<file path="src/rtl/vga_cursor_scan_if.sv">
// rtl/vga_cursor_scan_if.sv - cursor register inputs and video timing outputs of vga_cursor_scan
//   icrx/icry/ictl : cursor column, row and control byte from the cursor register block
//   ohs/ovs        : active-low horizontal / vertical sync
//   ode            : display enable, visible 640x480 area
//   ocol/orow      : character column / row, zero outside the visible area
//   ocursor/ocolor : cursor pixel flag and its colour index
interface vga_cursor_scan_if;
    logic [7:0] icrx;
    logic [7:0] icry;
    logic [7:0] ictl;
    logic       ohs;
    logic       ovs;
    logic       ode;
    logic [6:0] ocol;
    logic [4:0] orow;
    logic       ocursor;
    logic [3:0] ocolor;

    modport master (
        output icrx, icry, ictl,
        input  ohs, ovs, ode, ocol, orow, ocursor, ocolor
    );

    modport slave (
        input  icrx, icry, ictl,
        output ohs, ovs, ode, ocol, orow, ocursor, ocolor
    );
endinterface

</file>
<file path="src/rtl/vga_cursor_scan.sv">
// rtl/vga_cursor_scan.sv - 640x480@60 VGA timing generator with character-cell text cursor
//   Clk     : pixel clock, rising edge
//   Reset_H : synchronous active-high reset
//   bus     : vga_cursor_scan_if.slave (cursor register inputs, registered video outputs)
//   Macro VGA_CURSOR_BLOCK_EN : full 8x16 block cursor; undefined gives a two-line underline
module vga_cursor_scan (
    input  logic             Clk,
    input  logic             Reset_H,
    vga_cursor_scan_if.slave bus
);
    localparam logic [9:0] H_VISIBLE    = 10'd640;
    localparam logic [9:0] H_SYNC_FIRST = 10'd656;
    localparam logic [9:0] H_SYNC_LAST  = 10'd751;
    localparam logic [9:0] H_LAST       = 10'd799;
    localparam logic [9:0] V_VISIBLE    = 10'd480;
    localparam logic [9:0] V_SYNC_FIRST = 10'd490;
    localparam logic [9:0] V_SYNC_LAST  = 10'd491;
    localparam logic [9:0] V_LAST       = 10'd524;

    localparam logic [7:0] SCRX_RESET = 8'h28;
    localparam logic [7:0] SCRY_RESET = 8'h14;
    localparam logic [7:0] SCTL_RESET = 8'hf2;

    localparam logic [1:0] MODE_SOLID = 2'b01;
    localparam logic [1:0] MODE_BLINK = 2'b10;

    logic [9:0] hcnt_q, hcnt_d;
    logic [9:0] vcnt_q, vcnt_d;
    logic [5:0] frame_q, frame_d;
    logic [7:0] scrx_q, scrx_d;
    logic [7:0] scry_q, scry_d;
    logic [7:0] sctl_q, sctl_d;

    logic       ohs_q, ohs_d;
    logic       ovs_q, ovs_d;
    logic       ode_q, ode_d;
    logic [6:0] ocol_q, ocol_d;
    logic [4:0] orow_q, orow_d;
    logic       ocursor_q, ocursor_d;
    logic [3:0] ocolor_q, ocolor_d;

    logic line_end;
    logic frame_end;
    logic visible;
    logic mode_shown;
    logic scan_hit;
    logic cell_hit;
    logic cursor_hit;

    // Control bits [3:2] are carried in the shadow but have no function.
    logic unused_sctl_bits;
    assign unused_sctl_bits = ^sctl_q[3:2];

    always_comb begin : counter_next
        line_end  = (hcnt_q == H_LAST);
        frame_end = line_end && (vcnt_q == V_LAST);

        hcnt_d = line_end ? 10'd0 : hcnt_q + 10'd1;
        vcnt_d = vcnt_q;
        if (line_end) begin
            vcnt_d = (vcnt_q == V_LAST) ? 10'd0 : vcnt_q + 10'd1;
        end

        // Cursor registers are sampled only at the frame boundary so a frame
        // never shows a half-updated cursor.
        frame_d = frame_q;
        scrx_d  = scrx_q;
        scry_d  = scry_q;
        sctl_d  = sctl_q;
        if (frame_end) begin
            frame_d = frame_q + 6'd1;
            scrx_d  = bus.icrx;
            scry_d  = bus.icry;
            sctl_d  = bus.ictl;
        end
    end

    always_comb begin : pixel_decode
        visible = (hcnt_q < H_VISIBLE) && (vcnt_q < V_VISIBLE);

        case (sctl_q[1:0])
            MODE_SOLID: mode_shown = 1'b1;
            MODE_BLINK: mode_shown = ~frame_q[5];
            default:    mode_shown = 1'b0;
        endcase

`ifdef VGA_CURSOR_BLOCK_EN
        scan_hit = 1'b1;
`else
        // Scanlines 14 and 15 of the 16-line character cell.
        scan_hit = (vcnt_q[3:1] == 3'b111);
`endif

        // Zero-extended compare: out-of-range shadows (>=80 / >=30) never match.
        cell_hit   = ({1'b0, hcnt_q[9:3]} == scrx_q) && ({3'b000, vcnt_q[8:4]} == scry_q);
        cursor_hit = visible && cell_hit && mode_shown && scan_hit;

        ohs_d     = ~((hcnt_q >= H_SYNC_FIRST) && (hcnt_q <= H_SYNC_LAST));
        ovs_d     = ~((vcnt_q >= V_SYNC_FIRST) && (vcnt_q <= V_SYNC_LAST));
        ode_d     = visible;
        ocol_d    = visible ? hcnt_q[9:3] : 7'd0;
        orow_d    = visible ? vcnt_q[8:4] : 5'd0;
        ocursor_d = cursor_hit;
        ocolor_d  = cursor_hit ? sctl_q[7:4] : 4'd0;
    end

    always_ff @(posedge Clk) begin
        if (Reset_H) begin
            hcnt_q    <= 10'd0;
            vcnt_q    <= 10'd0;
            frame_q   <= 6'd0;
            scrx_q    <= SCRX_RESET;
            scry_q    <= SCRY_RESET;
            sctl_q    <= SCTL_RESET;
            ohs_q     <= 1'b1;
            ovs_q     <= 1'b1;
            ode_q     <= 1'b0;
            ocol_q    <= 7'd0;
            orow_q    <= 5'd0;
            ocursor_q <= 1'b0;
            ocolor_q  <= 4'd0;
        end else begin
            hcnt_q    <= hcnt_d;
            vcnt_q    <= vcnt_d;
            frame_q   <= frame_d;
            scrx_q    <= scrx_d;
            scry_q    <= scry_d;
            sctl_q    <= sctl_d;
            ohs_q     <= ohs_d;
            ovs_q     <= ovs_d;
            ode_q     <= ode_d;
            ocol_q    <= ocol_d;
            orow_q    <= orow_d;
            ocursor_q <= ocursor_d;
            ocolor_q  <= ocolor_d;
        end
    end

    assign bus.ohs     = ohs_q;
    assign bus.ovs     = ovs_q;
    assign bus.ode     = ode_q;
    assign bus.ocol    = ocol_q;
    assign bus.orow    = orow_q;
    assign bus.ocursor = ocursor_q;
    assign bus.ocolor  = ocolor_q;
endmodule

</file>
<file path="src/flat_wrapper.sv">
// flat-port wrapper written by rule: the top's interface ports become plain ports
module vga_cursor_scan_flat 
  (Clk, Reset_H, bus_icrx, bus_icry, bus_ictl, bus_ohs, bus_ovs, bus_ode, bus_ocol, bus_orow, bus_ocursor, bus_ocolor);
  vga_cursor_scan_if bus_i ();
  input  logic Clk;
  input  logic Reset_H;
  input wire logic [$bits(bus_i.icrx)-1:0] bus_icrx;
  input wire logic [$bits(bus_i.icry)-1:0] bus_icry;
  input wire logic [$bits(bus_i.ictl)-1:0] bus_ictl;
  output wire logic [$bits(bus_i.ohs)-1:0] bus_ohs;
  output wire logic [$bits(bus_i.ovs)-1:0] bus_ovs;
  output wire logic [$bits(bus_i.ode)-1:0] bus_ode;
  output wire logic [$bits(bus_i.ocol)-1:0] bus_ocol;
  output wire logic [$bits(bus_i.orow)-1:0] bus_orow;
  output wire logic [$bits(bus_i.ocursor)-1:0] bus_ocursor;
  output wire logic [$bits(bus_i.ocolor)-1:0] bus_ocolor;
  assign bus_i.icrx = bus_icrx;
  assign bus_i.icry = bus_icry;
  assign bus_i.ictl = bus_ictl;
  assign bus_ohs = bus_i.ohs;
  assign bus_ovs = bus_i.ovs;
  assign bus_ode = bus_i.ode;
  assign bus_ocol = bus_i.ocol;
  assign bus_orow = bus_i.orow;
  assign bus_ocursor = bus_i.ocursor;
  assign bus_ocolor = bus_i.ocolor;
  vga_cursor_scan u_core (.Clk(Clk), .Reset_H(Reset_H), .bus(bus_i));
endmodule
</file>
<file path="config.mk">
export PLATFORM = ihp-sg13g2
export DESIGN_NAME = vga_cursor_scan_flat
export DESIGN_NICKNAME = d
export VERILOG_FILES = /design/src/rtl/vga_cursor_scan_if.sv /design/src/rtl/vga_cursor_scan.sv /design/src/flat_wrapper.sv
export SDC_FILE = /design/constraint.sdc
export NUM_CORES = 1
export LEC_CHECK = 0
export BUFFER_PORTS_ARGS = -buffer_cell sg13g2_buf_1
export CORE_ASPECT_RATIO = 0.5
export CORE_MARGIN = 18
export CORE_UTILIZATION = 47
export DETAILED_ROUTE_END_ITERATION = 12
export PLACE_DENSITY_LB_ADDON = 0.2
export SETUP_SLACK_MARGIN = 0.1
export SLEW_MARGIN = 0
export SYNTH_ARGS = -nofsm -noshare
export SYNTH_HDL_FRONTEND = slang
export SYNTH_SLANG_ARGS = --single-unit
export TNS_END_PERCENT = 20
</file>
<file path="constraint.sdc">
create_clock -name Clk -period 3.6 [get_ports Clk]
set_input_delay 0.18 -clock Clk [delete_from_list [all_inputs] [get_ports Clk]]
set_output_delay 0.18 -clock Clk [all_outputs]
set_load 0.01 [all_outputs]
</file>
### After elaboration in Yosys (flattened, before gate mapping)

Index checks and enable logic that the tools add are counted.

| operators by class | value |
|---|---|
| add/subtract/negate cells | 3 |
| multiplexer cells | 2 |
| $lt $le $gt $ge | 6 |
| equal/unequal tests | 7 |
| bitwise logic cells | 5 |
| reductions and logical operators | 11 |

Operator list:

| kind | count |
|---|---|
| adder 10 x 1 -> 10 bit (second input constant) | 2 |
| == test 10 bit (second input constant) | 2 |
| greater-or-equal comparator 10 bit (second input constant) | 1 |
| greater-or-equal comparator 10 x 9 -> 1 bit (second input constant) | 1 |
| <= comparator 10 bit (second input constant) | 1 |
| <= comparator 10 x 9 -> 1 bit (second input constant) | 1 |
| < comparator 10 bit (second input constant) | 1 |
| < comparator 10 x 9 -> 1 bit (second input constant) | 1 |
| two-way mux 10 bit | 1 |
| == test 5 x 8 -> 1 bit | 1 |
| == test 7 x 8 -> 1 bit | 1 |
| logical AND 1 bit | 8 |
| adder 6 x 1 -> 6 bit (second input constant) | 1 |
| OR reduction 2 bit | 3 |
| NOT 1 bit | 5 |
| == test 3 bit (second input constant) | 1 |
| == test 2 x 1 -> 1 bit (second input constant) | 1 |
| == test 2 bit (second input constant) | 1 |
| case mux 1 bit (2 select lines) | 1 |

| storage, ports and cells | value |
|---|---|
| input port bits | 26 |
| word-level logic and storage cells | 47 |
| bits in registers | 70 |

### Depth between registers and ports, before layout

Gate-level depths: netlist (run 1).

| depth | value |
|---|---|
| word-level depth | 7 |
| depth in mapped cells | 7 |

### Least setup slack after synthesis (run 1)

Ideal clock, no wire load.

| timing | value |
|---|---|
| kind | register to register |
| start point | reg u_core.hcnt_q[3] |
| end point | reg u_core.scrx_q[6] |
| period minus slack after synthesis | 1424 ps |
| slack | 2176 ps |
| cell stages (with the launch flop) | 7 |
| buffers on the path | 2 |
| arrival time | 1302 ps |
| setup time | 122 ps |
| cell sequence | dfrbpq_1 nand4_1 or4_1 buf_4 nor3_2 buf_8 mux2_1 |

| on the way | value |
|---|---|
| cells in the longest elaborated chain, start to end | 2 |

Ends and longest elaborated chain:

| element | RTL line | text |
|---|---|---|
| start, declared | vga_cursor_scan.sv:27 | `logic [9:0] hcnt_q, hcnt_d;` |
| start signal, assigned | vga_cursor_scan.sv:123 | `hcnt_q <= hcnt_d;` |
| == test 10 bit | vga_cursor_scan.sv:55 | `line_end = (hcnt_q == H_LAST);` |
| logical AND 1 bit | vga_cursor_scan.sv:56 | `frame_end = line_end && (vcnt_q == V_LAST);` |
| end signal, assigned | vga_cursor_scan.sv:126 | `scrx_q <= scrx_d;` |
| end, declared | vga_cursor_scan.sv:30 | `logic [7:0] scrx_q, scrx_d;` |

No other way between the ends.
A chain may end at the register's enable or synchronous reset.

### Worst setup path after layout (run 1)

| timing | value |
|---|---|
| start point | reg u_core.hcnt_q[8] |
| end point | reg u_core.scrx_q[5] |

Same word-level chain as after synthesis.

==> results.py, run 1 <==
metrics = {
    "finish": {
        "area_growth_pct": 24.8,
        "fin_cells": 472,
        "antenna_cells": 0,
        "layout-drive-gt1-share_pct": 3.81,
        "fin_nets": 488,
        "utilization_pct": 60.1,
        "fillers": 675,
    },
    "pwr": {
        "combPwrFrac_pct": 1.8,
        "p_int_w": 0.00170,
        "power_leakage_nw": 362,
        "max-vdd-ir-drop_mv": 8.95,
        "p_seq_share_pct": 50.8,
        "switching_power_w": 0.000293,
        "p_per_area_nw_per_um2": 258,
        "p_sw_share_pct": 14.7,
        "clock_power_share_pct": 47.4,
    },
    "logic_synthesis": {
        "synth_top_area_cell": "dfrbpq_1",
        "yosysUniqueCellTypes": 29,
        "ys_seq_area_share_pct": 53.8,
        "ys.flop_type": "dfrbpq_1",
        "yosysWarningCount": 1,
        "yosysTopAreaCellShare_pct": 53.8,
        "yosysMostFrequentCell": "dfrbpq_1",
        "synth_area_um2": 6190,
        "synth.area.top_cells": "dfrbpq_1 54%, mux2_1 9.4%, nor2b_1 5.3%",
        "synth_common_cells": "68 x dfrbpq_1, 36 x nor2b_1, 32 x mux2_1",
        "ys_ff_latch": 68,
        "syn_area_per_cell_um2": 18.4,
        "syn_inst": 336,
    },
    "status": {
        "violations": "fanout limit",
        "status": "finished, violations left",
    },
    "floorplan": {
        "die_width_um": 198,
        "coreArea_um2": 12800,
        "die-area_um2": 23200,
        "num_rows": 21,
        "initial_core_util_pct": 48.2,
        "die_h_um": 117,
        "io_pins": 46,
        "tap_cells": 0,
    },
    "clock_network": {
        "post-cts-setup-buffers": 0,
        "clkTransAtPathRegs_ps": 30,
        "insertion_delay_ps": 300,
        "cts_tree": "built",
        "clock-root-buffer": "buf_8",
        "cts.sinks": 68,
        "numCtsBuffers": 17,
        "ctsResizeCount": 0,
        "holdBufCountCts": 0,
        "cts_max_path_buffers": 2,
        "cts-htree-levels": 4,
    },
    "grt": {
        "grt_overflow": 0,
        "grt_antenna_before_repair": 0,
        "grt_pass1_vias": 2669,
        "grt_pass1_wl_um": 16300,
        "grt.total_usage_pct": 6.20,
        "grt_max_degree": 17,
    },
    "worst_setup_path": {
        "arrival_ps": 2170,
        "critPathKind": "reg2reg",
        "r2r-start": "u_core.hcnt_q[8]",
        "reg2reg_setup_slack_ps": 1600,
        "rr_endpoint": "u_core.scrx_q[5]",
        "critPathCaptureType": "flop",
        "reg2regPathDepth": 6,
        "cp_max_fo": 8,
        "required_ps": 3770,
        "cp-start-kind": "flop",
    },
    "timing": {
        "rsz0062_at_grt": "false",
        "setup_tns_ps": 0,
        "slew_violations": 0,
        "whs_ps": 138,
        "slew-limit-headroom_pct": 84.6,
        "setup_violations": 0,
        "clock-skew-final_ps": 15.6,
        "clock.fmax_ghz": 0.500,
        "drv_fanout": 1,
        "tightest_slew_ps": 385,
        "period_needed_ps": 2000,
        "final-hold-violation-count": 0,
        "fin_crit_sh_pct": 55.5,
    },
    "worst_hold_path": {
        "min_path_cells": 3,
        "min_path_type": "in2reg",
        "min_to": "u_core.sctl_q[5]",
        "hp-start": "bus_ictl[5]",
    },
    "placed_design": {
        "port-buffer-count": 43,
        "post-dp-hpwl_um": 7680,
        "dp_cells": 443,
        "place.gp.congestion": 0.501,
    },
    "route": {
        "post_drt_wl_per_cell_um": 21.2,
        "route.detailed.drc": 0,
        "viasPerCell": 5.30,
        "drt_pass1_iterations": 5,
        "drtIter0Drc": 115,
        "routed_wl_um": 10000,
        "ant_nets": 0,
        "vias": 2502,
    },
    "run": {
        "maxCapViolCount": 0,
    },
}
## metrics by stage
stage / setup WS (ps) / cell area (µm²) / total power (W)
global placement: 1660 / 6910 / 0.00105
floorplan: 2180 / 6670 / 0.00104
detailed placement: 1600 / 6910 / 0.00105
global route: 1440 / 7720 / 0.00205
CTS: 1560 / 7720 / 0.00201
finish: 1600 / 7720 / 0.00199
## logic make-up after synthesis
| logic type | after synthesis | share of synthesized area (%) |
|---|---|---|
| AO/OA/AOI/OAI | 13 | 2.08 |
| XOR/XNOR | 22 | 5.16 |
| buffers and inverters | 33 | 4.37 |
| flip-flops | 68 | 53.8 |
| multiplexers | 32 | 9.38 |
| other | 1 | 0.117 |
| AND/OR/NAND/NOR | 167 | 25.0 |
## sequential cells by signal, indices dropped and copies added, names as in the netlist
signal / cells
u_core.bus.orow: 5
u_core.bus.ode: 1
u_core.frame_q: 6
u_core.sctl_q: 6
u_core.scrx_q: 8
u_core.bus.ohs: 1
u_core.scry_q: 8
u_core.bus.ovs: 1
u_core.bus.ocol: 7
u_core.hcnt_q: 10
u_core.bus.ocursor: 1
u_core.bus.ocolor: 4
u_core.vcnt_q: 10
## power by group through the flow
stage	Combinational, W	Sequential (W)	Clock [W]
2_1_floorplan	0.0000242	0.00102	0
3_3_place_gp	0.0000338	0.00102	0
3_5_place_dp	0.0000348	0.00102	0
4_1_cts	0.0000349	0.00101	0.000959
5_1_grt	0.0000413	0.00101	0.000996
6_report	0.0000357	0.00101	0.000942
## layout by cell type (no fill, tap or decap), drive strengths merged
cell type   n
a21oi       3
a221oi      2
and2       16
and3        2
and4        3
buf        75
dfrbpq     68
inv        27
mux2       32
nand2      10
nand2b      2
nand3      11
nand3b      1
nand4      10
nor2       31
nor2b      36
nor3       10
nor4       12
o21ai       8
or2        16
or3         2
or4         5
tiehi      68
xnor2       8
xor2       14
## per-layer routing
metal | track usage, % | up-vias | wire length, µm
Metal1 | - | 1386 | -
Metal2 | 14.2 | 1073 | 5010
Metal3 | 10.9 | 41 | 4870
Metal4 | 0.0193 | 2 | 126
Metal5 | 0 | - | 16
## layout make-up
| type | instances | area, µm² | area share [%] |
|---|---|---|---|
| multi-input combinational | 234 | 2580 | 33.4 |
| inverter | 15 | 81.6 | 1.06 |
| clock inverter | 12 | 65.3 | 0.846 |
| sequential | 68 | 3330 | 43.1 |
| clock buffer | 17 | 749 | 9.71 |
| tie | 68 | 494 | 6.39 |
| timing repair buffer | 58 | 421 | 5.45 |
## worst max path at each step
| stage | startpoint | endpoint | slack (ps) | cells past startpoint |
|---|---|---|---|---|
| 2_1_floorplan | u_core.hcnt_q[3] | u_core.scrx_q[6] | 2180 | 6 |
| 3_3_place_gp | u_core.hcnt_q[8] | u_core.scrx_q[6] | 1660 | 6 |
| 3_5_place_dp | u_core.hcnt_q[3] | u_core.scrx_q[5] | 1600 | 6 |
| 4_1_cts | u_core.hcnt_q[3] | u_core.scrx_q[5] | 1560 | 6 |
| 5_1_grt | u_core.hcnt_q[8] | u_core.scry_q[1] | 1440 | 6 |
| 6_report | u_core.hcnt_q[8] | u_core.scrx_q[5] | 1600 | 6 |
## critical path: stages (launching register included)
cell      delay, ps
dfrbpq_1        290
nand3b_1        280
or4_1           340
nor3_2          250
buf_1           250
buf_1           250
mux2_1          210
Power figures use the tool's default switching activity.
==> run 2, diff against run 1 <==
- ABC_AREA: default -> 1
- clock period: 3.6 -> 2.1 ns (I/O delays scaled with it)
==> results.py, run 2 <==
metrics = {
    "logic_synthesis": {
        "synth_common_cells": "70 x nor2_1, 68 x dfrbpq_1, 52 x nand2_1",
        "synth_top_area_cell": "dfrbpq_1",
        "yosysTopAreaCellShare_pct": 57.9,
        "syn_inst": 345,
        "yosysUniqueCellTypes": 25,
        "synth_area_um2": 5760,
        "ys.flop_type": "dfrbpq_1",
        "ys_ff_latch": 68,
        "syn_area_per_cell_um2": 16.7,
        "yosysWarningCount": 1,
        "synth.area.top_cells": "dfrbpq_1 58%, nor2_1 8.8%, nand2_1 6.6%",
        "yosysMostFrequentCell": "nor2_1",
        "ys_seq_area_share_pct": 57.9,
    },
    "floorplan": {
        "coreArea_um2": 11800,
        "initial_core_util_pct": 48.8,
        "io_pins": 46,
        "tap_cells": 0,
        "die_width_um": 192,
        "die_h_um": 114,
        "num_rows": 20,
        "die-area_um2": 22000,
    },
    "timing": {
        "clock-skew-final_ps": 11.0,
        "slew-limit-headroom_pct": 85.8,
        "final-hold-violation-count": 0,
        "fin_crit_sh_pct": 76.8,
        "drv_fanout": 1,
        "period_needed_ps": 1610,
        "setup_tns_ps": 0,
        "rsz0062_at_grt": "false",
        "clock.fmax_ghz": 0.620,
        "setup_violations": 0,
        "slew_violations": 0,
        "tightest_slew_ps": 356,
    },
    "worst_setup_path": {
        "critPathKind": "reg2reg",
        "arrival_ps": 1780,
        "crit_path_frequent_cell": "buf_1",
        "cp_slowest_stage_delay_ps": 320,
        "cp-start-kind": "flop",
        "cp_cell_sequence": "inv_1 > nand3_1 > nor3_1 > nand2_2 > buf_1 > buf_1 > nor2_1 > nor3_2",
        "critPathSlowestCell": "nor3_1",
        "critPathCaptureType": "flop",
        "crit_family": "simple AND/OR/NAND/NOR gates",
        "critical_path.n_buffers_inverters": 3,
        "required_ps": 2270,
        "cp_max_fo": 8,
    },
    "pwr": {
        "power_leakage_nw": 312,
        "clock_power_share_pct": 47.5,
        "max-vdd-ir-drop_mv": 5.40,
        "switching_power_w": 0.000497,
        "p_seq_share_pct": 50.9,
        "combPwrFrac_pct": 1.7,
        "p_per_area_nw_per_um2": 456,
        "p_int_w": 0.00291,
        "p_sw_share_pct": 14.6,
    },
    "route": {
        "post_drt_wl_per_cell_um": 19.3,
        "viasPerCell": 4.93,
        "routed_wl_um": 9610,
        "drt_pass1_iterations": 4,
        "route.metal4.wl_um": 168,
        "drtIter0Drc": 128,
        "route.detailed.drc": 0,
        "vias": 2453,
        "ant_nets": 0,
        "wl_metal2_um": 4770,
        "metal3_length_um": 4670,
    },
    "grt": {
        "grt_max_degree": 17,
        "grt_antenna_before_repair": 0,
        "grt_pass1_vias": 2641,
        "grt_pass1_wl_um": 15700,
        "grt.total_usage_pct": 6.51,
        "grt_overflow": 0,
    },
    "placed_design": {
        "dp_cells": 459,
        "port-buffer-count": 43,
        "post-dp-hpwl_um": 7380,
        "place.gp.congestion": 0.473,
    },
    "clock_network": {
        "numCtsBuffers": 17,
        "post-cts-setup-buffers": 0,
        "clkTransAtPathRegs_ps": 30,
        "cts.sinks": 68,
        "cts_max_path_buffers": 2,
        "clock-root-buffer": "buf_8",
        "cts_tree": "built",
        "insertion_delay_ps": 300,
        "cts-htree-levels": 4,
    },
    "finish": {
        "reg.largest.list": "u_core.hcnt_q (10), u_core.vcnt_q (10)",
        "fin_nets": 514,
        "layout-drive-gt1-share_pct": 6.83,
        "antenna_cells": 0,
        "fin_cells": 498,
        "layout.cells.most_common": "nor2_1",
        "final_cell_mix": "70 x nor2_1, 68 x dfrbpq_1, 68 x tiehi",
        "area_growth_pct": 29.6,
    },
    "status": {
        "violations": "fanout limit",
        "status": "finished, violations left",
    },
    "run": {
        "maxCapViolCount": 0,
    },
    "worst_hold_path": {
        "min_path_type": "in2reg",
    },
}
## run 2: cell count changes in the layout (fill, tap and decap cells not counted), moves of 19 or more
| cell | before | now |
|---|---|---|
| inv_1 | 27 | 46 |
| nor2_1 | 31 | 70 |
| nor2b_1 | 36 | 4 |
| nor3_1 | 9 | 32 |
| mux2_1 | 32 | 0 |
| nand2_1 | 10 | 52 |
## run 2: final timing paths
check / slack (ps) / startpoint / to / cells past startpoint
max reg2reg: 490 / u_core.vcnt_q[5] / u_core.scry_q[5] / 8
max: 490 / u_core.vcnt_q[5] / u_core.scry_q[5] / 8
min: 3 / Reset_H / u_core.frame_q[5] / 2
min reg2reg: 270 / u_core.sctl_q[4] / u_core.bus.ocolor[0] / 2
## run 2: logic make-up (layout without fill, tap and decap cells)
logic type / count (synthesis) / count (layout) / share of synthesized area, %
AOI/OAI and AO/OA: 20 / 20 / 3.34
xor gates and xnor gates: 9 / 9 / 2.27
buffers and inverters: 45 / 131 / 6.59
DFF: 68 / 68 / 57.9
other: 1 / 68 / 0.126
and+or+nand+nor: 202 / 202 / 29.8
## run 2: through the flow
stage	utilization, %	hold slack (ps)	worst slack, ps	cell area, µm²	total power [W]
2_1_floorplan	-	222	919	6240	0.00177
3_3_place_gp	54.9	268	514	6480	0.00179
3_5_place_dp	54.9	267	503	6480	0.00179
4_1_cts	63.2	1.18	494	7460	0.00343
5_1_grt	63.2	0.987	305	7460	0.00349
6_report	63.2	2.52	488	7460	0.00340
## run 2: cell type report
cell class / instances / area (µm²)
Fill cell: 616 / 4340
Sequential cell: 68 / 3330
Tie cell: 68 / 494
Clock inverter: 12 / 65.3
Inverter: 35 / 203
Multi-Input combinational cell: 231 / 2040
Timing Repair Buffer: 67 / 577
Clock buffer: 17 / 749
## run 2: timing repair
item / in CTS / in global routing
hold buffers: 10 / 0
resized for setup: 0 / 0
endpoints found under the hold margin: 10 / 0
## run 2: layer usage
layer,vias up,global-route usage (%),part of all wire (%)
Metal4,2,0,1.7
Metal5,-,0,0.042
Metal3,40,11.5,49
Metal2,1014,15.0,50
Metal1,1397,-,-
## run 2: power by group through the flow
stage / Combinational, W / Sequential [W] / Clock [W]
floorplan: 0.0000275 / 0.00174 / 0
global placement: 0.0000438 / 0.00174 / 0
detailed placement: 0.0000438 / 0.00174 / 0
CTS: 0.0000550 / 0.00173 / 0.00164
global route: 0.0000643 / 0.00173 / 0.00170
finish: 0.0000570 / 0.00173 / 0.00161
==> run 3, diff against run 2 <==
- clock period: 2.1 -> 1.6 ns (I/O delays scaled with it)
==> results.py, run 3 (synthesized netlist as in run 2, its figures left out) <==
metrics = {
    "status": {
        "status": "finished, violations left",
        "violations": "fanout limit",
    },
    "worst_setup_path": {
        "crit_path_start": "u_core.hcnt_q[9]",
        "critPathKind": "reg2reg",
        "required_ps": 1760,
        "cp_cell_sequence": "nand2_1 > inv_1 > nand3_1 > nor2_2 > nand2_2 > buf_4 > inv_8 > buf_1 > nand2_1 > nand3_1",
        "cp-start-kind": "flop",
        "crit_family": "simple AND/OR/NAND/NOR gates",
        "cp_slowest_stage_delay_ps": 240,
        "cp_max_fo": 8,
        "critical_path.n_buffers_inverters": 4,
        "r2r-start": "u_core.hcnt_q[9]",
        "arrival_ps": 1510,
        "critPathSlowestCell": "dfrbpq_1",
        "critPathCaptureType": "flop",
    },
    "timing": {
        "tightest_slew_ps": 322,
        "clock-skew-final_ps": 7.35,
        "clock.fmax_ghz": 0.739,
        "fin_crit_sh_pct": 84.6,
        "rsz0062_at_grt": "false",
        "slew-limit-headroom_pct": 87.1,
        "drv_fanout": 1,
        "period_needed_ps": 1350,
        "final-hold-violation-count": 0,
        "slew_violations": 0,
        "setup_tns_ps": 0,
        "whs_ps": 11.3,
        "setup_violations": 0,
    },
    "worst_hold_path": {
        "hp-start": "bus_icrx[3]",
        "min_path_type": "in2reg",
    },
    "finish": {
        "fin_nets": 526,
        "layout-drive-gt1-share_pct": 6.86,
        "multiInputGateArea_um2": 2040,
        "reg.largest.list": "u_core.hcnt_q (10), u_core.vcnt_q (10)",
        "fillers": 613,
        "antenna_cells": 0,
        "regArea_um2": 3330,
        "area_growth_pct": 32.8,
        "utilization_pct": 64.8,
        "final_cell_mix": "70 x nor2_1, 68 x dfrbpq_1, 68 x tiehi",
        "layout.cells.most_common": "nor2_1",
    },
    "grt": {
        "grt_overflow": 0,
        "grt_max_degree": 17,
        "grt_pass1_vias": 2676,
        "grt_pass1_wl_um": 16600,
        "grt_antenna_before_repair": 0,
        "grt.total_usage_pct": 6.89,
    },
    "clock_network": {
        "cts_tree": "built",
        "numCtsBuffers": 17,
        "cts.sinks": 68,
        "cts-htree-levels": 4,
        "clock-root-buffer": "buf_8",
        "cts_max_path_buffers": 2,
        "post-cts-setup-buffers": 0,
        "ctsResizeCount": 0,
        "insertion_delay_ps": 290,
        "clkTransAtPathRegs_ps": 30,
    },
    "floorplan": {
        "die_h_um": 114,
        "die_width_um": 192,
        "io_pins": 46,
        "coreArea_um2": 11800,
        "num_rows": 20,
        "initial_core_util_pct": 48.8,
        "die-area_um2": 22000,
        "tap_cells": 0,
    },
    "placed_design": {
        "place.gp.congestion": 0.474,
        "post-dp-hpwl_um": 7520,
        "port-buffer-count": 43,
    },
    "pwr": {
        "power_leakage_nw": 302,
        "max-vdd-ir-drop_mv": 20.8,
        "p_per_area_nw_per_um2": 586,
    },
    "route": {
        "drtIter0Drc": 114,
        "maxUsedRoutingLayer": "Metal4",
        "vias": 2553,
        "wl_metal2_um": 5300,
        "drt_pass1_iterations": 4,
        "viasPerCell": 5.01,
        "route.detailed.drc": 0,
        "routed_wl_um": 10200,
        "route.metal4.wl_um": 207,
        "metal3_length_um": 4720,
        "ant_nets": 0,
        "post_drt_wl_per_cell_um": 20.0,
    },
    "run": {
        "maxCapViolCount": 0,
    },
}
[run 3: cell count changes in the layout (fill, tap and decap cells not counted)]
cell           before  now
dlygate4sd3_1      10   20
buf_4               0    1
buf_1              57   58
[run 3: tightest hold or removal path, stage by stage]
cell and delay [ps]:
buf_1 60, nand2_1 50, nand3_1 70
[run 3: area by class of cell]
class,instances,area share (%)
inverter,35,2.66
sequential,68,43.6
multi-input combinational,231,26.7
tie,68,6.46
clock buffer,17,9.81
clock inverter,12,0.855
timing repair buffer,79,9.97
[run 3: report_power, final]
| group | internal (W) | switching (W) |
|---|---|---|
| sequential | 0.00227 | 0.00000319 |
| clock | 0.00152 | 0.000596 |
| combinational | 0.0000421 | 0.0000492 |
[run 3: final timing paths]
kind | slack (ps) | cells past startpoint | end
worst max-delay path | 250 | 10 | u_core.sctl_q[5]
worst min-delay path | 10 | 3 | u_core.scrx_q[3]
worst max register to register | 250 | 10 | u_core.sctl_q[5]
worst min register to register | 270 | 2 | u_core.bus.ocolor[3]
[run 3: through the flow]
| step | area (µm²) | setup slack, ps | std cells | total power (W) |
|---|---|---|---|---|
| finish | 7640 | 247 | 510 | 0.00447 |
| CTS | 7630 | 259 | 509 | 0.00451 |
| global route | 7640 | 128 | 510 | 0.00459 |
| detailed placement | 6500 | 287 | 461 | 0.00235 |
| global placement | 6500 | 327 | 461 | 0.00235 |
| floorplan | 6240 | 419 | 412 | 0.00233 |
[run 3: what timing repair did]
action	CTS	global route
hold endpoints to repair	20	1
endpoints found under the setup margin	0	0
hold buffers	19	1
[run 3: metal layers]
layer   track usage [%]  vias to the layer above
Metal3             11.3                       47
Metal5                0                        -
Metal1                -                     1421
Metal2             16.9                     1085
Metal4                0                        0
